**src/rtl/imem_fetch_ctrl.sv**
```systemverilog
// Instruction fetch front end: PC register, two-entry {pc, instr} buffer toward decode,
// and a RUN/HALTED/FAULT controller for redirects, halts and address faults.
module imem_fetch_ctrl #(
  parameter logic [31:0] RESET_PC  = 32'h0000_0000,
  parameter int          MEM_WORDS = 32
) (
  input  logic        clk,
  input  logic        rst_n,
  output logic [31:0] imem_addr,
  input  logic [31:0] imem_rdata,
  input  logic        redirect_valid,
  input  logic [31:0] redirect_pc,
  input  logic        halt_req,
  output logic        out_valid,
  input  logic        out_ready,
  output logic [31:0] out_instr,
  output logic [31:0] out_pc,
  output logic        fault,
  output logic [1:0]  state
);

  typedef enum logic [1:0] {
    RUN    = 2'd0,
    HALTED = 2'd1,
    FAULT  = 2'd2
  } state_t;

  // 33-bit limit so a large MEM_WORDS cannot overflow the byte-range compare
  localparam logic [32:0] PC_LIMIT = 33'(MEM_WORDS) << 2;

  state_t      state_q;
  state_t      state_d;
  logic [31:0] pc_q;
  logic [31:0] pc_d;
  logic        fault_q;

  logic [31:0] fifo_pc    [2];
  logic [31:0] fifo_instr [2];
  logic        rd_ptr;
  logic        wr_ptr;
  logic [1:0]  count;

  logic        pc_in_range;
  logic        redirect_ok;
  logic        fifo_full;
  logic        pop;
  logic        fetch;
  logic        flush;

  assign pc_in_range = ({1'b0, pc_q} < PC_LIMIT);
  assign redirect_ok = (redirect_pc[1:0] == 2'b00) && ({1'b0, redirect_pc} < PC_LIMIT);
  assign fifo_full   = (count == 2'd2);

  assign out_valid = (count != 2'd0) && !redirect_valid;
  assign pop       = out_valid && out_ready;
  assign out_pc    = fifo_pc[rd_ptr];
  assign out_instr = fifo_instr[rd_ptr];

  assign imem_addr = pc_q;
  assign fault     = fault_q;
  assign state     = state_q;

  always_ff @(posedge clk or negedge rst_n) begin
    if (!rst_n) begin
      state_q <= RUN;
      pc_q    <= RESET_PC;
      fault_q <= 1'b0;
    end else begin
      state_q <= state_d;
      pc_q    <= pc_d;
      fault_q <= fault_q | (state_d == FAULT);
    end
  end

  // Redirect outranks everything; a bad PC in RUN faults before a halt is honoured
  always_comb begin
    state_d = state_q;
    pc_d    = pc_q;
    flush   = 1'b0;
    fetch   = 1'b0;
    case (state_q)
      RUN, HALTED: begin
        if (redirect_valid) begin
          flush = 1'b1;
          if (redirect_ok) begin
            pc_d    = redirect_pc;
            state_d = RUN;
          end else begin
            state_d = FAULT;
          end
        end else if (state_q == RUN) begin
          if (!pc_in_range) begin
            state_d = FAULT;
          end else if (halt_req) begin
            state_d = HALTED;
          end else if (!fifo_full || pop) begin
            fetch = 1'b1;
            pc_d  = pc_q + 32'd4;
          end
        end
      end
      FAULT: begin
        state_d = FAULT;
      end
      default: begin
        state_d = FAULT;
      end
    endcase
  end

  always_ff @(posedge clk or negedge rst_n) begin
    if (!rst_n) begin
      rd_ptr <= 1'b0;
      wr_ptr <= 1'b0;
      count  <= 2'd0;
    end else if (flush) begin
      rd_ptr <= 1'b0;
      wr_ptr <= 1'b0;
      count  <= 2'd0;
    end else begin
      if (fetch) begin
        wr_ptr <= ~wr_ptr;
      end
      if (pop) begin
        rd_ptr <= ~rd_ptr;
      end
      case ({fetch, pop})
        2'b10:   count <= count + 2'd1;
        2'b01:   count <= count - 2'd1;
        default: count <= count;
      endcase
    end
  end

  // Buffer storage needs no reset: count gates visibility. When full with a pop,
  // wr_ptr equals rd_ptr, so the departing head slot is the one overwritten.
  always_ff @(posedge clk) begin
    if (fetch) begin
      fifo_pc[wr_ptr]    <= pc_q;
      fifo_instr[wr_ptr] <= imem_rdata;
    end
  end

endmodule

```
**config.mk**
```make
export PLATFORM = ihp-sg13g2
export DESIGN_NAME = imem_fetch_ctrl
export DESIGN_NICKNAME = d
export VERILOG_FILES = /design/src/rtl/imem_fetch_ctrl.sv
export SDC_FILE = /design/constraint.sdc
export NUM_CORES = 1
export LEC_CHECK = 0
export ABC_AREA = 0
export BUFFER_PORTS_ARGS = -buffer_cell sg13g2_buf_2
export CORE_MARGIN = 17
export CORE_UTILIZATION = 25
export CTS_BUF_LIST = sg13g2_buf_4 sg13g2_buf_8
export DETAILED_ROUTE_END_ITERATION = 6
export PLACE_DENSITY = 0.44
export SKIP_LAST_GASP = 1
export SYNTH_ARGS = -nofsm -noshare
export SYNTH_HDL_FRONTEND = slang
export SYNTH_SLANG_ARGS = --single-unit
```
**constraint.sdc**
```tcl
create_clock -name clk -period 4.95 [get_ports clk]
set_clock_uncertainty 0.1 [all_clocks]
set_input_delay 1.485 -clock clk [delete_from_list [all_inputs] [get_ports clk]]
set_output_delay 1.485 -clock clk [all_outputs]
set_load 0.03 [all_outputs]
```
==> impl_metrics.toml, run 1 <==
[placed_design]
place_congestion = 0.568
hpwl_microns = 19400
place_area_sq_mm = 0.0153
dpl.cell_count = 826
port-buffer-count = 168

[outcome]
violations = "max-fanout violations"
status = "complete, but fails checks"

[clocking]
tritoncts = "built"
clk_path_buf_depth = 3
ctsHoldBuffers = 0
numCtsBuffers = 49
cts-root-buf = "buf_8"
htree_levels = 5
clk_latency_ns = 0.31
path_clk_slew_ns = 0.03
clock_sinks = 167
post_cts_resized = 0
cts_setup_buffers = 0

[drt]
wl_microns = 25200
wl_metal3_microns = 12600
wl_metal4_microns = 50
top_layer = "Metal4"
ant_nets = 0
route.detailed.drc = 0
vias = 4522
drt_pre_antenna_iters = 4
metal2_length_microns = 12500
vias_per_cell = 5.13
drt_iter0_drc = 97
avgRoutedWirePerCell_microns = 28.5

[die]
die_w_microns = 262
io_pins = 169
fp.dieH_microns = 262
tap_cells = 0
die-area_sq_mm = 0.0689
num_rows = 59
core_sq_mm = 0.0508
initial_utilization_pct = 25.7

[critical_path]
ff2ff_setup_slack_ns = 2.55
worst-setup-path-type = "in2out"
crit_fanout = 6
end_kind = "output pin"
timing.critical_path.from_type = "primary input"
rr_endpoint = "fifo_instr[1][7]"
worst_r2r_path_depth = 7
required_ns = 3.37
r2r_start = "imem_addr[12]"
critical_path_arrival_ns = 1.84

[finish]
fillers = 3285
drive_above_1_share_pct = 26.0
areaGrowthSynthToFinish_pct = 26.2
antenna_cells = 0
final_cell_area_sq_mm = 0.0165
layoutNonFillerInstCount = 882
utilization_pct = 32.4
nets = 946

[job]
cap_violations = 0

[power]
p_leak_nw = 2240
irDropWorstVdd_v = 0.00131
power_density_mw_per_mm2 = 188

[yosys]
synth_cell_type_count = 30
synth_cells = 525
ys_top_cells_by_area = "dfrbpq_1 (63%), mux2_1 (20%), nor2b_1 (2.7%), and2_1 (2.6%), buf_16 (1.4%)"
yosys.area.top_type = "dfrbpq_1"
synth_commonest_cells = "dfrbpq_1 (167), mux2_1 (145), nor2b_1 (39), and2_1 (38), nor2_1 (16)"
synthFlopType = "dfrbpq_1"
ys_ff_latch = 167
synth-xor-area-share_pct = 0.222
yosysTopAreaCellShare_pct = 62.7
synth_comb_area_leader = "multiplexers"
muxShareOfSynthArea_pct = 20.2
ys_seq_area_share_pct = 62.7
synth_warnings = 1
avgSynthCellArea_sq_um = 24.9
yosysMostFrequentCell = "dfrbpq_1"
netlist_area_sq_mm = 0.0130
synth-compound-area-share_pct = 1.40
synthSimpleGateAreaFrac_pct = 11.1

[sta]
hold_viol_final = 0
rsz0062_at_grt = "no"
maxSlewViolCount = 0
clock.fmax_mhz = 292
maxSlewHeadroom_pct = 79.3
worst_pin_slew_ns = 0.518
period_share_pct = 69.1
setup_viol = 0
drv_fanout = 1
min_period_ns = 3.42
fin_tns_setup_ns = 0

[global_routing]
antenna_found_initial = 0
grt_first_pass_wirelength_microns = 37200
grt_usage_pct = 4.83
grt.overflow.total = 0
grt_max_degree = 17
grt_pass1_vias = 5158

[min_path]
worstHoldEndpoint = "fifo_pc[1][30]"
hold_path.class = "reg2reg"
hold_path_startpoint = "fifo_pc[1][30]"
min_path_cells = 1
## logic make-up after synthesis
family                    count (synthesis)
other                                     1
and+or+nand+nor                         149
DFF                                     167
buffers and inverters                    43
muxes                                   145
AOI/OAI and AO/OA                        18
xor gates and xnor gates                  2
## through the flow
step / power, mW / hold slack, ns / setup slack (ns)
CTS: 3.13 / 0.174 / 1.48
detailed placement: 1.97 / 0.165 / 1.28
global route: 3.20 / 0.177 / 1.36
finish: 3.10 / 0.169 / 1.53
global placement: 1.97 / 0.163 / 1.37
floorplan: 1.92 / 0.155 / 1.54
## where the power goes
part | switching [mW] | internal (mW) | total (mW)
logic | 0.0554 | 0.0645 | 0.120
clock network | 0.417 | 0.729 | 1.15
registers | 0.00338 | 1.82 | 1.83
total | 0.476 | 2.62 | 3.10
## cell type report
cell class                      instances  area, sq um  share of cell area, %
Sequential cell                       167         8180                   49.7
Multi-Input combinational cell        314         4290                   26.1
Timing Repair Buffer                  208         1820                   11.1
Clock buffer                           49         1160                   7.02
Tie cell                              128          929                   5.64
Inverter                                9         49.0                  0.298
Clock inverter                          7         38.1                  0.231
## critical path, cell delays in order
cell and delay [ns]:
buf_2 0.10, a21oi_1 0.10, buf_2 0.15
## metal layers
layer   up-vias  track usage [%]
Metal5        -                0
Metal4        0                0
Metal3       14             8.98
Metal2     1972             10.4
Metal1     2536                -
## placed cells by master, fill, tap and decap left out, types with 12 or more instances in the layout
cell type,synthesis,final
and2_1,38,38
buf_2,6,171
inv_1,9,16
buf_8,5,49
tiehi,1,128
nor4_1,12,12
dfrbpq_1,167,167
buf_1,15,37
nor2_1,16,16
mux2_1,145,145
nor2b_1,39,39
## worst max path at each step
stage	start	endpoint	slack [ns]	cells past startpoint
floorplan	redirect_valid	out_valid	1.54	2
global placement	halt_req	fifo_instr[0][24]	1.37	8
detailed placement	halt_req	fifo_instr[0][29]	1.28	8
CTS	rd_ptr	out_instr[30]	1.48	5
global route	rd_ptr	out_instr[30]	1.36	5
finish	redirect_valid	out_valid	1.53	3
## flip-flops by register name, summed over array words and instances (netlist names)
name / cells
state: 2
fifo_pc: 64
wr_ptr: 1
rd_ptr: 1
count: 2
imem_addr: 32
fifo_instr: 64
fault: 1
Power figures use the tool's default switching activity.
==> run 2: changes to the inputs <==
- ABC_AREA: 0 -> 1
- clock period: 4.95 -> 3.4 ns (I/O delays scaled with it)
==> run 2 against run 1 <==
Against the previous run:
- the run still ends with max-fanout violations unresolved
- critical path depth is 2 higher
- clock power is 46% higher
- via count is 22% higher
- setup slack worse by 0.70 ns
- final area is 2.8% higher
- sequential power is 46% higher
- sequential share of layout area is 1.4 points lower
- die area is 2.6% higher
- register-to-register slack worse by 0.93 ns
- non-clock buffer count is 17 higher
- largest cell class unchanged
- highest routed layer unchanged
==> impl_metrics.toml, run 2 <==
[critical_path]
crit_fanout = 8
ff2ff_setup_slack_ns = 1.62
end_kind = "output pin"
worst-setup-path-type = "reg2out"
worst_r2r_path_depth = 12
critical_path_arrival_ns = 1.45
rr_endpoint = "fifo_instr[0][13]"
timing.critical_path.from_type = "flip-flop"
r2r_start = "imem_addr[7]"
required_ns = 2.28

[power]
power_density_mw_per_mm2 = 298
p_leak_nw = 2290
irDropWorstVdd_v = 0.00247

[yosys]
ys_top_cells_by_area = "dfrbpq_1 (61%), nand2_1 (7.5%), o21ai_1 (7.4%), mux2_1 (5.3%), inv_1 (3.3%)"
synth_cells = 741
avgSynthCellArea_sq_um = 18.1
yosys.area.top_type = "dfrbpq_1"
ys_ff_latch = 167
yosysMostFrequentCell = "dfrbpq_1"
yosysTopAreaCellShare_pct = 60.9
synth_commonest_cells = "dfrbpq_1 (167), nand2_1 (138), o21ai_1 (109), inv_1 (82), nor2_1 (57)"
synth_warnings = 1
netlist_area_sq_mm = 0.0134
synthFlopType = "dfrbpq_1"
synth_cell_type_count = 29
ys_seq_area_share_pct = 60.9

[outcome]
status = "complete, but fails checks"
violations = "max-fanout violations"

[sta]
rsz0062_at_grt = "no"
fin_tns_setup_ns = 0
period_share_pct = 75.6
min_period_ns = 2.57
clock.fmax_mhz = 389
layout_setup_ws_ns = 0.830
setup_viol = 0
drv_fanout = 1
maxSlewViolCount = 0
maxSlewHeadroom_pct = 90.5
worst_pin_slew_ns = 0.238
whs_ns = 0.172
hold_viol_final = 0

[finish]
seqCellArea_sq_mm = 0.00818
layoutNonFillerInstCount = 1113
final_common_cell = "buf_2"
drive_above_1_share_pct = 22.5
nets = 1177
final_cell_area_sq_mm = 0.0169
antenna_cells = 0
multiInputGateArea_sq_mm = 0.00418
final_cell_mix = "buf_2 (171), dfrbpq_1 (167), nand2_1 (138)"
areaGrowthSynthToFinish_pct = 26.0
fillers = 3552

[clocking]
clock_sinks = 167
tritoncts = "built"
path_clk_slew_ns = 0.03
cts_setup_buffers = 0
cts-root-buf = "buf_8"
numCtsBuffers = 49
ctsHoldBuffers = 0
clk_path_buf_depth = 3
htree_levels = 5
post_cts_resized = 0
clk_latency_ns = 0.30

[drt]
ant_nets = 0
avgRoutedWirePerCell_microns = 24.2
wl_metal3_microns = 14100
drt_pre_antenna_iters = 5
route.detailed.drc = 0
vias = 5534
vias_per_cell = 4.97
drt_iter0_drc = 125
metal2_length_microns = 12800
wl_metal4_microns = 100
wl_microns = 27000

[die]
initial_utilization_pct = 25.6
core_sq_mm = 0.0525
tap_cells = 0
die_w_microns = 266
num_rows = 60
die-area_sq_mm = 0.0707
io_pins = 169
fp.dieH_microns = 266

[placed_design]
port-buffer-count = 168
place_congestion = 0.555
dpl.cell_count = 1057
hpwl_microns = 21000
place_area_sq_mm = 0.0157
dp_slack_ns = 0.873

[job]
cap_violations = 0

[global_routing]
grt_max_degree = 17
grt_pass1_vias = 6244
grt_usage_pct = 5.08
grt_first_pass_wirelength_microns = 41400
antenna_found_initial = 0
grt.overflow.total = 0

[min_path]
hold_path.class = "reg2reg"
hold_path_startpoint = "fifo_pc[1][12]"
worstHoldEndpoint = "fifo_pc[1][12]"
min_path_cells = 1
## run 2: changes by cell type after synthesis, sizes merged, moves of 3 or more
cell	delta
nor4	-13
nor2	+52
inv	+78
nor2b	+4
a21oi	+3
or2	-3
nand3	+11
o21ai	+100
nand4	-3
a22oi	-3
and2	-37
mux2	-106
nand2	+138
## run 2: layout make-up
| type | instances | area share (%) |
|---|---|---|
| inverters | 87 | 2.92 |
| tie cells | 128 | 5.49 |
| clock buffers | 49 | 6.83 |
| multi-input cells | 450 | 24.7 |
| clock inverters | 7 | 0.225 |
| flip-flops and latches | 167 | 48.3 |
| repair buffers | 225 | 11.5 |
## run 2: stage by stage
| step | util (%) | power (mW) |
|---|---|---|
| floorplan | - | 3.15 |
| global placement | 30.0 | 3.41 |
| detailed placement | 30.0 | 3.41 |
| CTS | 32.3 | 5.12 |
| global route | 32.3 | 5.26 |
| finish | 32.3 | 5.05 |
## run 2: how the worst max path moves through the flow
stage	start	endpoint	cells after the start
after floorplan	redirect_valid	out_valid	2
after global placement	halt_req	fifo_instr[0][11]	11
after detailed placement	halt_req	fifo_instr[0][14]	11
after CTS	rd_ptr	out_instr[5]	5
after global routing	rd_ptr	out_pc[27]	6
final	rd_ptr	out_instr[5]	5
## run 2: logic make-up (layout without fill, tap and decap cells)
group / after synthesis / in the layout / synth area share, %
buffers and inverters: 123 / 368 / 7.93
muxes: 39 / 39 / 5.27
and+or+nand+nor: 293 / 293 / 17.7
other: 1 / 128 / 0.0540
AOI/OAI and AO/OA: 115 / 115 / 7.81
xor gates and xnor gates: 3 / 3 / 0.324
DFF: 167 / 167 / 60.9
## run 2: routing by layer
metal,part of all wire (%),global-route usage [%]
Metal2,47,10.7
Metal5,0,0
Metal3,52,9.66
Metal4,0.37,0
## run 2: critical path, cell delays in order (launching register included)
cell	delay, ns
dfrbpq_1	0.32
buf_4	0.20
buf_1	0.14
buf_1	0.18
mux2_1	0.19
buf_2	0.12
## run 2: power by group
part / switching [mW] / internal [mW] / total, mW
Clock: 0.615 / 1.06 / 1.68
Sequential: 0.0290 / 2.65 / 2.67
Combinational: 0.415 / 0.282 / 0.697
